### config.mk
export PLATFORM = ihp-sg13g2
export DESIGN_NAME = rom_prgmr_arbiter
export DESIGN_NICKNAME = d
export VERILOG_FILES = /design/src/rtl/rom_prgmr_arbiter.sv
export SDC_FILE = /design/constraint.sdc
export NUM_CORES = 1
export LEC_CHECK = 0
export BUFFER_PORTS_ARGS = -buffer_cell sg13g2_buf_2
export CAP_MARGIN = 20
export CORE_UTILIZATION = 36
export CTS_CLUSTER_DIAMETER = 80
export DETAILED_ROUTE_END_ITERATION = 8
export PLACE_DENSITY = 0.66
export SYNTH_ARGS = -nofsm -noshare
export SYNTH_HDL_FRONTEND = slang
export SYNTH_SLANG_ARGS = --single-unit
### constraint.sdc
create_clock -name Clk -period 3.13 [get_ports Clk]
set_input_delay 0.626 -clock Clk [delete_from_list [all_inputs] [get_ports Clk]]
set_output_delay 0.626 -clock Clk [all_outputs]
set_load 0.005 [all_outputs]
### src/rtl/rom_prgmr_arbiter.sv
`timescale 1ns/1ps
// -----------------------------------------------------------------------------
// rom_prgmr_arbiter
//
// Sequences a game-ROM load from the SoC ROM-programmer PIO into the on-chip
// PRG and CHR ROMs. Each memory is single-ported and shared with NES reads
// (CPU on PRG, PPU on CHR). NES reads always win. Programmer writes are
// buffered in a small FIFO and drained in order. The NES is held in reset for
// the whole load. It is released a fixed time after the programmer goes quiet.
//
// Optional feature macro: ROM_ARB_CHECKSUM_EN
//   defined   -> prg_sum / chr_sum hold a mod-256 sum of the committed bytes
//   undefined -> no checksum logic; prg_sum / chr_sum are tied to 0
//
// Ports
//   Clk, Reset        MCLK-domain clock, synchronous active-high reset
//   prgmr_addr/data   programmer address and data byte
//   prgmr_prg_wren    PIO level; a rising edge requests one PRG write
//   prgmr_chr_wren    PIO level; a rising edge requests one CHR write
//   nes_prg_rd/addr   CPU read request and address (PRG)
//   nes_chr_rd/addr   PPU read request and address (CHR)
//   prg_mem_*         PRG memory address/data/write-enable (combinational mux)
//   chr_mem_*         CHR memory address/data/write-enable (combinational mux)
//   nes_reset         NES CPU/PPU reset, high during the load and hold
//   loading           high from the first accepted write until release
//   wr_count          writes committed in this load, saturating at 16'hFFFF
//   err_sticky        [0] FIFO overflow, [1] simultaneous PRG/CHR edge
//   prg_sum/chr_sum   checksums (see macro above)
//
// Release timing: if the last busy cycle (a push, or a non-empty FIFO, which
// includes the cycle of the last commit) is T, nes_reset is first seen low in
// cycle T + 1 + QUIET_CYCLES + RESET_HOLD.
// -----------------------------------------------------------------------------
module rom_prgmr_arbiter #(
    parameter int FIFO_DEPTH   = 4,
    parameter int QUIET_CYCLES = 1024,
    parameter int RESET_HOLD   = 16
) (
    input  logic        Clk,
    input  logic        Reset,
    input  logic [15:0] prgmr_addr,
    input  logic [7:0]  prgmr_data,
    input  logic        prgmr_prg_wren,
    input  logic        prgmr_chr_wren,
    input  logic        nes_prg_rd,
    input  logic [15:0] nes_prg_addr,
    input  logic        nes_chr_rd,
    input  logic [15:0] nes_chr_addr,
    output logic [15:0] prg_mem_addr,
    output logic [7:0]  prg_mem_data,
    output logic        prg_mem_wren,
    output logic [15:0] chr_mem_addr,
    output logic [7:0]  chr_mem_data,
    output logic        chr_mem_wren,
    output logic        nes_reset,
    output logic        loading,
    output logic [15:0] wr_count,
    output logic [1:0]  err_sticky,
    output logic [7:0]  prg_sum,
    output logic [7:0]  chr_sum
);

    localparam int AW = $clog2(FIFO_DEPTH);
    localparam int QW = $clog2(QUIET_CYCLES + 1);
    localparam int HW = $clog2(RESET_HOLD + 1);
    localparam int QL = QUIET_CYCLES - 1;
    localparam int HL = RESET_HOLD - 1;
    localparam logic [AW:0]   FIFO_FULL  = FIFO_DEPTH[AW:0];
    localparam logic [QW-1:0] QUIET_LAST = QL[QW-1:0];
    localparam logic [HW-1:0] HOLD_LAST  = HL[HW-1:0];

    typedef enum logic [1:0] {
        ST_IDLE = 2'd0,
        ST_LOAD = 2'd1,
        ST_HOLD = 2'd2
    } state_t;

    // FIFO entry: [24] target (1 = CHR), [23:8] address, [7:0] data
    logic [24:0]   r_fifo [FIFO_DEPTH];
    logic [AW-1:0] r_wr_ptr;
    logic [AW-1:0] r_rd_ptr;
    logic [AW:0]   r_count;

    logic          r_prg_prev;
    logic          r_chr_prev;
    state_t        r_state;
    state_t        w_state_next;
    logic [QW-1:0] r_quiet_cnt;
    logic [HW-1:0] r_hold_cnt;
    logic          r_nes_reset;
    logic          r_loading;
    logic [15:0]   r_wr_count;
    logic [1:0]    r_err_sticky;

    logic          w_prg_edge;
    logic          w_chr_edge;
    logic          w_push;
    logic          w_dual;
    logic [24:0]   w_entry;
    logic          w_empty;
    logic          w_full;
    logic [24:0]   w_head;
    logic          w_head_chr;
    logic          w_pop;
    logic          w_accept;
    logic          w_overflow;
    logic          w_start;

    // A PRG edge has priority; the CHR half of a simultaneous pair is dropped.
    assign w_prg_edge = prgmr_prg_wren & ~r_prg_prev;
    assign w_chr_edge = prgmr_chr_wren & ~r_chr_prev;
    assign w_push     = w_prg_edge | w_chr_edge;
    assign w_dual     = w_prg_edge & w_chr_edge;
    assign w_entry    = {~w_prg_edge, prgmr_addr, prgmr_data};

    assign w_empty    = (r_count == {(AW+1){1'b0}});
    assign w_full     = (r_count == FIFO_FULL);
    assign w_head     = r_fifo[r_rd_ptr];
    assign w_head_chr = w_head[24];

    // The head commits only when its own memory is free of an NES read.
    assign w_pop      = ~Reset & ~w_empty & (w_head_chr ? ~nes_chr_rd : ~nes_prg_rd);
    // A full FIFO still takes a push when the head leaves in the same cycle.
    assign w_accept   = w_push & (~w_full | w_pop);
    assign w_overflow = w_push & w_full & ~w_pop;
    assign w_start    = (r_state == ST_IDLE) & w_push;

    // Previous wren levels for rising-edge detection
    always_ff @(posedge Clk) begin
        if (Reset) begin
            r_prg_prev <= 1'b0;
            r_chr_prev <= 1'b0;
        end else begin
            r_prg_prev <= prgmr_prg_wren;
            r_chr_prev <= prgmr_chr_wren;
        end
    end

    // FIFO storage (data path only; validity is tracked by r_count)
    always_ff @(posedge Clk) begin
        if (w_accept) begin
            r_fifo[r_wr_ptr] <= w_entry;
        end
    end

    // FIFO pointers and occupancy
    always_ff @(posedge Clk) begin
        if (Reset) begin
            r_wr_ptr <= {AW{1'b0}};
            r_rd_ptr <= {AW{1'b0}};
            r_count  <= {(AW+1){1'b0}};
        end else begin
            if (w_accept) begin
                r_wr_ptr <= r_wr_ptr + {{(AW-1){1'b0}}, 1'b1};
            end
            if (w_pop) begin
                r_rd_ptr <= r_rd_ptr + {{(AW-1){1'b0}}, 1'b1};
            end
            case ({w_accept, w_pop})
                2'b10:   r_count <= r_count + {{AW{1'b0}}, 1'b1};
                2'b01:   r_count <= r_count - {{AW{1'b0}}, 1'b1};
                default: r_count <= r_count;
            endcase
        end
    end

    // Load sequencer state register
    always_ff @(posedge Clk) begin
        if (Reset) begin
            r_state <= ST_IDLE;
        end else begin
            r_state <= w_state_next;
        end
    end

    // Load sequencer next-state logic
    always_comb begin
        w_state_next = r_state;
        case (r_state)
            ST_IDLE: begin
                if (w_push) begin
                    w_state_next = ST_LOAD;
                end else begin
                    w_state_next = ST_IDLE;
                end
            end
            ST_LOAD: begin
                if (w_push || !w_empty) begin
                    w_state_next = ST_LOAD;
                end else if (r_quiet_cnt == QUIET_LAST) begin
                    w_state_next = ST_HOLD;
                end else begin
                    w_state_next = ST_LOAD;
                end
            end
            ST_HOLD: begin
                if (w_push) begin
                    w_state_next = ST_LOAD;
                end else if (r_hold_cnt == HOLD_LAST) begin
                    w_state_next = ST_IDLE;
                end else begin
                    w_state_next = ST_HOLD;
                end
            end
            default: begin
                w_state_next = ST_IDLE;
            end
        endcase
    end

    // Quiet and hold counters. Each counts only in its own state and restarts on
    // activity. Quiet reaching QUIET_CYCLES coincides with the move to HOLD.
    always_ff @(posedge Clk) begin
        if (Reset) begin
            r_quiet_cnt <= {QW{1'b0}};
            r_hold_cnt  <= {HW{1'b0}};
        end else begin
            if (r_state == ST_LOAD && !w_push && w_empty) begin
                r_quiet_cnt <= r_quiet_cnt + {{(QW-1){1'b0}}, 1'b1};
            end else begin
                r_quiet_cnt <= {QW{1'b0}};
            end
            if (r_state == ST_HOLD && !w_push) begin
                r_hold_cnt <= r_hold_cnt + {{(HW-1){1'b0}}, 1'b1};
            end else begin
                r_hold_cnt <= {HW{1'b0}};
            end
        end
    end

    // Registered status outputs, write counter and sticky errors
    always_ff @(posedge Clk) begin
        if (Reset) begin
            r_nes_reset  <= 1'b0;
            r_loading    <= 1'b0;
            r_wr_count   <= 16'h0000;
            r_err_sticky <= 2'b00;
        end else begin
            r_nes_reset  <= (w_state_next != ST_IDLE);
            r_loading    <= (w_state_next != ST_IDLE);
            r_err_sticky <= r_err_sticky | {w_dual, w_overflow};
            if (w_start) begin
                r_wr_count <= {15'h0000, w_pop};
            end else if (w_pop && r_wr_count != 16'hFFFF) begin
                r_wr_count <= r_wr_count + 16'h0001;
            end
        end
    end

`ifdef ROM_ARB_CHECKSUM_EN
    logic [7:0] r_prg_sum;
    logic [7:0] r_chr_sum;

    // Running mod-256 sums of committed bytes, restarted with each new load
    always_ff @(posedge Clk) begin
        if (Reset) begin
            r_prg_sum <= 8'h00;
            r_chr_sum <= 8'h00;
        end else if (w_start) begin
            r_prg_sum <= 8'h00;
            r_chr_sum <= 8'h00;
        end else if (w_pop) begin
            if (w_head_chr) begin
                r_chr_sum <= r_chr_sum + w_head[7:0];
            end else begin
                r_prg_sum <= r_prg_sum + w_head[7:0];
            end
        end
    end

    assign prg_sum = r_prg_sum;
    assign chr_sum = r_chr_sum;
`else
    assign prg_sum = 8'h00;
    assign chr_sum = 8'h00;
`endif

    // Memory port mux. A commit implies the matching NES read is idle, so the
    // NES address is presented whenever the head is not writing this memory.
    always_comb begin
        prg_mem_addr = nes_prg_addr;
        prg_mem_data = 8'h00;
        prg_mem_wren = 1'b0;
        chr_mem_addr = nes_chr_addr;
        chr_mem_data = 8'h00;
        chr_mem_wren = 1'b0;
        if (Reset) begin
            prg_mem_addr = 16'h0000;
            chr_mem_addr = 16'h0000;
        end else if (w_pop && !w_head_chr) begin
            prg_mem_addr = w_head[23:8];
            prg_mem_data = w_head[7:0];
            prg_mem_wren = 1'b1;
        end else if (w_pop && w_head_chr) begin
            chr_mem_addr = w_head[23:8];
            chr_mem_data = w_head[7:0];
            chr_mem_wren = 1'b1;
        end else begin
            prg_mem_wren = 1'b0;
            chr_mem_wren = 1'b0;
        end
    end

    assign nes_reset  = r_nes_reset;
    assign loading    = r_loading;
    assign wr_count   = r_wr_count;
    assign err_sticky = r_err_sticky;

endmodule

# Word level (Yosys, flattened, before mapping)

Memories as Yosys holds them, arrays and structs flattened. A register that Yosys moved wholly into a read port is not among the register bits.
Index checks and enable logic that the tools add are counted.

Bits in registers: 46
Memory bits (writable): 100
Input port bits: 62
Output and inout bits: 86
Logic and storage cells: 98
Memories kept: 1

Add/sub/neg operators: 7
Equality and inequality tests: 8
Muxes and demuxes: 29
Bitwise logic cells: 23
Reduce and logical (&&, ||, !) cells: 18

Memory list:

| name   | depth | bits a word | read ports | clocked after memory_dff | write ports | line | text |
|---|---|---|---|---|---|---|---|
| r_fifo | 4     | 25          | 1          | 1                        | 1           | 79   | `logic [24:0] r_fifo [FIFO_DEPTH];` |

Operators by type and width:

| operator                                                           | number |
|---|---|
| 16-bit two-way mux                                                 | 5 |
| 8-bit two-way mux                                                  | 5 |
| 16-bit by 1-bit adder with 16-bit output (second input constant)   | 1 |
| 16-bit inequality test (second input constant)                     | 1 |
| 2-bit two-way mux                                                  | 6 |
| 11-bit by 1-bit adder with 11-bit output (second input constant)   | 1 |
| 11-bit by 10-bit == test with 1-bit output (second input constant) | 1 |
| 1-bit two-way mux                                                  | 11 |
| 1-bit NOT                                                          | 11 |
| 1-bit bitwise AND                                                  | 9 |
| 1-bit logical AND                                                  | 6 |
| 2-bit case mux with 3 select lines                                 | 1 |
| 3-bit case mux with 2 select lines                                 | 1 |
| 2-bit nonzero test                                                 | 3 |
| 2-bit OR reduction                                                 | 3 |
| 5-bit by 1-bit adder with 5-bit output (second input constant)     | 1 |
| 5-bit by 4-bit == test with 1-bit output (second input constant)   | 1 |
| 2-bit by 1-bit adder with 2-bit output (second input constant)     | 2 |
| 2-bit by 1-bit == test with 1-bit output (second input constant)   | 2 |
| 2-bit == test (second input constant)                              | 2 |
| 3-bit by 1-bit adder with 3-bit output (second input constant)     | 1 |
| 3-bit == test (second input constant)                              | 1 |
| 1-bit zero test                                                    | 3 |
| 3-bit zero test                                                    | 1 |
| 5 further kinds                                                    | 6 |

# Logic depth before layout (Yosys ltp)

Gate-level depths: netlist of the first run.

Depth in word-level cells: 8
Depth in mapped cells: 9

# Least setup slack after synthesis of the first run

No wires, ideal clock.

Kind: input to output
Start point: input port Reset
End point: output port chr_mem_addr[10]
Arrival: 1450 ps
Required time: 2504 ps
Setup slack: 1054 ps
Stages on the path: 8
Path buffers: 3
Path through: buf_1 > nor2_1 > nand3_1 > buf_2 > inv_2 > buf_2 > nand2_1 > a21oi_1

Cells in the longest elaborated chain, start to end: 7
Elaborated cells on any way between the ends: 8
Those cells by class: mux: 3; bitwise: 3; reduce/logical: 2

Ends and longest elaborated chain:

| what                           | line | text |
|---|---|---|
| start: declaration             | 40   | `input logic Reset,` |
| 1-bit NOT                      | 122  | `assign w_pop = ~Reset & ~w_empty & (w_head_chr ? ~nes_chr_rd : ~nes_prg_rd);` |
| 1-bit bitwise AND (2 in a row) | 122  |  |
| 1-bit logical AND              | 294  | `end else if (w_pop && w_head_chr) begin` |
| 16-bit two-way mux             | 294  |  |
| 16-bit two-way mux             | 290  | `end else if (w_pop && !w_head_chr) begin` |
| 16-bit two-way mux *           | 287  | `if (Reset) begin` |
| end: declaration               | 52   | `output logic [15:0] chr_mem_addr,` |

Every way passes the cells marked *; elsewhere a longest branch is shown, timed or not.

==> results of run 1 <==
[metrics by stage]
| stage | worst slack (ns) | cells | util [%] | hold WS (ns) |
|---|---|---|---|---|
| 6_report | 0.412 | 1000 | 45.9 | 0.287 |
| 5_1_grt | 0.186 | 1000 | 45.9 | 0.312 |
| 4_1_cts | 0.397 | 1000 | 45.9 | 0.283 |
| 3_5_place_dp | 0.723 | 939 | 41.7 | 0.276 |
| 3_3_place_gp | 0.760 | 939 | 41.7 | 0.276 |
| 2_1_floorplan | 1.05 | 820 | - | 0.267 |
[cells in the final DEF (no fill, tap or decap), types with 2 or more instances in the layout]
cell / instances
buf_1: 49
mux2_1: 105
nand2b_1: 5
buf_2: 132
a21oi_1: 48
a221oi_1: 2
and2_1: 21
nand4_1: 14
buf_16: 16
tiehi: 148
xor2_1: 9
o21ai_1: 16
nor2b_1: 10
nor3_1: 4
nand2_1: 77
a21o_1: 2
mux4_1: 25
nor2_1: 38
inv_2: 2
nand3_1: 11
and4_1: 3
dfrbpq_1: 148
nor4_1: 7
xnor2_1: 12
or2_1: 5
tielo: 16
buf_8: 33
inv_1: 28
or3_1: 4
[state kept, by name (all words and copies together), names as in the netlist, named ones only]
| signal | count |
|---|---|
| wr_count | 16 |
| r_rd_ptr | 2 |
| err_sticky | 2 |
| loading | 1 |
| r_count | 3 |
| r_hold_cnt | 5 |
| r_fifo | 100 |
| r_state | 2 |
| r_wr_ptr | 2 |
| r_quiet_cnt | 11 |
| r_chr_prev | 1 |
| r_prg_prev | 1 |
[cell usage after synthesis, types with 11 or more instances]
cell	n	share of area [%]
and2_1	21	1.4
nand4_1	14	1.1
a21oi_1	48	3.2
o21ai_1	16	1.1
inv_1	16	0.63
mux4_1	25	6.9
nand2_1	77	4.0
mux2_1	105	14
xnor2_1	12	1.3
buf_1	38	2.0
dfrbpq_1	148	52
nand3_1	11	0.72
nor2_1	38	2.0
[worst min-delay path, cell delays in order (launching register included)]
cell,delay [ns]
dfrbpq_1,0.18
a21oi_1,0.04
nor2_1,0.03
[area by class of cell]
class                      instances  area (um^2)
clock buffer                      49         1500
clock inverter                    12         65.3
fill                            2182        20400
inverter                          18          102
multi-input combinational        428         5610
sequential                       148         7250
tie                              164         1190
timing repair buffer             181         1550
[kinds of logic (layout without fill, tap and decap cells)]
family	count (synthesis)	after routing	synth area share [%]
simple gates	206	206	12.8
flops	148	148	52.5
mux	131	131	20.8
buf+inv	80	260	6.81
compound gates	70	70	4.81
xor+xnor	21	21	2.21
other cells	2	164	0.105
[metal layers]
metal   GRT usage (%)  share of wire [%]
Metal5              0                  0
Metal4          0.179                1.5
Metal3           10.4                 42
Metal2           17.0                 56
[power by group through the flow]
stage / logic [mW] / clock network (mW) / registers, mW
5_1_grt: 0.733 / 2.33 / 3.35
4_1_cts: 0.668 / 2.23 / 3.31
3_5_place_dp: 0.663 / 0 / 3.33
2_1_floorplan: 0.547 / 0 / 3.27
3_3_place_gp: 0.657 / 0 / 3.33
6_report: 0.666 / 2.20 / 3.31
[worst paths after layout]
check	start	to	cells after the start
worst max-delay path	flip-flop	prg_mem_addr[3]	9
worst max register to register	flip-flop	r_fifo[3][14]$_DFFE_PP_	6
worst min register to register	err_sticky[1]$_SDFF_PP0_	err_sticky[1]$_SDFF_PP0_	2
worst min-delay path	err_sticky[1]$_SDFF_PP0_	err_sticky[1]$_SDFF_PP0_	2
==> flow_summary.toml, run 1 <==
[run_status]
outcome = "finished with violations"
violations = "fanout limit"

[placed_design]
hpwl_um = 21300
globalplace.congestion = 0.520
io_buffer_count = 131
post_dp_cell_area_mm2 = 0.0157

[sta]
fmax_mhz = 368
slew_violations = 0
final.setup_skew_ns = 0.00844
drv_fanout = 1
period_share_pct = 86.8
hold_viol = 0
tns_ns = 0
tightest_slew_ns = 0.694
setup-violations-final = 0
rsz0062_at_grt = "no"
worst_slew_margin_rel_pct = 72.3
min_period_ns = 2.72

[synth]
synthDistinctLibCells = 40
yosys_warnings = 1
synthCells = 658
synth-seq-cells = 148
syn_area_per_cell_um2 = 21.0
yosysSeqAreaShare_pct = 52.5
synth_area_mm2 = 0.0138
synth_ff_type = "dfrbpq_1"

[clocking]
ctsResizeCount = 0
cts_num_sinks = 148
clock_path_buffers = 3
h-tree-depth = 5
cts_root_buf = "buf_8"
postCtsSetupBuffers = 0
cts_inserted_buffers = 49
insertion_delay_ns = 0.37
cts_tree = "done"
cts_hold_buf = 0
clkSlewWorstSetupHoldPaths_ns = 0.03

[power]
internal-power_mw = 5.08
power_mw = 6.17
netSwitchingFraction_pct = 17.7
pwr-share-clk_pct = 35.6
combPwrFrac_pct = 10.8
p_per_area_mw_per_mm2 = 357
seqPwrFrac_pct = 53.6
power.leakage_nw = 1380
ir_drop_mv = 8.80
power_switching_mw = 1.09

[route]
wl_metal4_um = 418
wl_metal2_um = 15300
wl_metal3_um = 11300
drt_iter0_markers = 242
wl_per_cell_um = 27.0
vias = 5430
postRouteAntennaNets = 0
viasPerCell = 5.43
drt_wl_total_um = 27000
drc = 0
drt_first_pass_iters = 4

[floorplan]
die_y_um = 231
die_w_um = 231
ioPinCount = 148
row_count = 51
initial_utilization_pct = 36.7
nWellTaps = 0
core_mm2 = 0.0377
die_area_mm2 = 0.0533

[worst_setup_path]
cp_slowest_cell = "dfrbpq_1"
cp_top_family = "buffers and inverters"
endpoint_kind = "output port"
startpoint_type = "flip-flop"
max_stage_delay_ns = 0.39
worstPathArrival_ns = 2.09
path_max_fanout = 8
worst-path-buf-inv = 5
rrSetupSlack_ns = 0.75
critPathKind = "reg2out"
crit_path_frequent_cell = "buf_1"
required_ns = 2.50
path_cells = "mux4_1, inv_1, nand3_1, inv_2, buf_1, buf_1, nand2_1, a21oi_1, buf_2"

[job]
drv_cap = 0

[grt]
grt_antenna_before_repair = 0
grt_max_degree = 17
grt_pass1_vias = 5828
grt_pass1_wl_um = 41000
gr-total-overflow = 0
track_usage_pct = 6.72

[final_layout]
antennaDiodeCount = 0
drive_gt1_share_pct = 19.0
syn2layout_area_growth_pct = 25.0
final_nets = 1052
stdcell_area_mm2 = 0.0173

[hold_path]
hp-class = "reg2reg"
No activity file was read; power rests on OpenSTA's default activity.
==> run 2, diff against run 1 <==
==> constraint.sdc (replaced) <==
create_clock -name Clk -period 3.01 [get_ports Clk]
set_input_delay 0.602 -clock Clk [delete_from_list [all_inputs] [get_ports Clk]]
set_output_delay 0.602 -clock Clk [all_outputs]
set_load 0.005 [all_outputs]
==> flow_summary.toml, run 2 (synthesized netlist as in run 1, its figures left out) <==
[run_status]
outcome = "finished with violations"
violations = "fanout limit"

[final_layout]
fin_util_pct = 45.9
multi_input_area_mm2 = 0.00561
regMostFlops = "r_fifo"
antennaDiodeCount = 0
largest_register_ffs = 100
syn2layout_area_growth_pct = 25.0
final_cell_mix = "148 x dfrbpq_1, 148 x tiehi, 131 x buf_2, 105 x mux2_1, 77 x nand2_1"
drive_gt1_share_pct = 18.9
fillCellCount = 2184
final_nets = 1051
regArea_mm2 = 0.00725

[clocking]
cts_root_buf = "buf_8"
cts_inserted_buffers = 49
cts_hold_buf = 0
cts_tree = "done"
h-tree-depth = 5
cts_num_sinks = 148
postCtsSetupBuffers = 0
ctsResizeCount = 0
clkSlewWorstSetupHoldPaths_ns = 0.03
clock_path_buffers = 3
insertion_delay_ns = 0.37

[worst_setup_path]
worstPathArrival_ns = 2.05
path_max_fanout = 8
required_ns = 2.41
critPathKind = "reg2out"
endpoint_kind = "output port"
startpoint_type = "flip-flop"

[grt]
gr-total-overflow = 0
track_usage_pct = 6.69
grt_antenna_before_repair = 0
grt_pass1_vias = 5698
grt_max_degree = 17
grt_pass1_wl_um = 40900

[floorplan]
die_w_um = 231
nWellTaps = 0
row_count = 51
core_mm2 = 0.0377
initial_utilization_pct = 36.7
ioPinCount = 148
die_area_mm2 = 0.0533
die_y_um = 231

[sta]
rsz0062_at_grt = "no"
hold_viol = 0
final.setup_skew_ns = 0.0110
drv_fanout = 1
min_period_ns = 2.65
period_share_pct = 88.1
fmax_mhz = 377
slew_violations = 0
worst_slew_margin_rel_pct = 76.7
tns_ns = 0
tightest_slew_ns = 0.585
setup-violations-final = 0

[route]
vias = 5398
drt_first_pass_iters = 4
drt_iter0_markers = 217
wl_per_cell_um = 27.0
wl_metal4_um = 634
wl_metal3_um = 11500
wl_metal2_um = 14800
postRouteAntennaNets = 0
drt_wl_total_um = 26900
viasPerCell = 5.40
drc = 0

[hold_path]
hp-class = "reg2reg"

[placed_design]
hpwl_um = 21100
globalplace.congestion = 0.520
io_buffer_count = 131

[power]
power.leakage_nw = 1380
p_per_area_mw_per_mm2 = 372
ir_drop_mv = 5.73

[job]
drv_cap = 0
run 2: layer usage:
| metal | up-vias | GRT usage (%) | part of all wire (%) |
|---|---|---|---|
| Metal2 | 2396 | 17.0 | 55 |
| Metal4 | 2 | 0 | 2.4 |
| Metal3 | 68 | 10.4 | 43 |
| Metal1 | 2932 | - | - |
| Metal5 | - | 0 | 0.033 |
run 2: per-stage QoR:
step                      instance area, um^2  std cells  setup slack [ns]  total power, mW  hold WS [ns]
final                                   17300        999             0.359             6.42         0.284
after global routing                    17300        999             0.178             6.65         0.308
after CTS                               17300        999             0.310             6.46         0.283
after detailed placement                15700        938             0.665             4.16         0.275
after global placement                  15700        938             0.709             4.14         0.277
after floorplan                         15000        820             0.982             3.96         0.267
run 2: final timing paths:
path | cells past startpoint | slack, ns | from | to
setup / recovery | 9 | 0.36 | flip-flop | prg_mem_addr[2]
hold / removal | 2 | 0.28 | err_sticky[1]$_SDFF_PP0_ | err_sticky[1]$_SDFF_PP0_
setup reg to reg | 6 | 0.77 | flip-flop | r_fifo[3][13]$_DFFE_PP_
hold reg to reg | 2 | 0.28 | err_sticky[1]$_SDFF_PP0_ | err_sticky[1]$_SDFF_PP0_
run 2: power breakdown:
group | total (mW) | switching, mW | internal, mW
registers | 3.44 | 0.166 | 3.28
clock network | 2.29 | 0.702 | 1.59
logic | 0.690 | 0.274 | 0.415
total | 6.42 | 1.14 | 5.28
run 2: critical path: stages (launching register included):
cell and delay (ns):
dfrbpq_1 0.39, mux4_1 0.36, inv_1 0.05, nand3_1 0.16
inv_2 0.08, buf_1 0.17, buf_1 0.20, nand2_1 0.08
a21oi_1 0.09, buf_2 0.10
run 2: cell type report:
class	instances	area share, %
Sequential cell	148	42.0
Multi-Input combinational cell	428	32.5
Timing Repair Buffer	180	8.94
Clock buffer	49	8.71
Tie cell	164	6.89
Inverter	18	0.588
Clock inverter	12	0.378
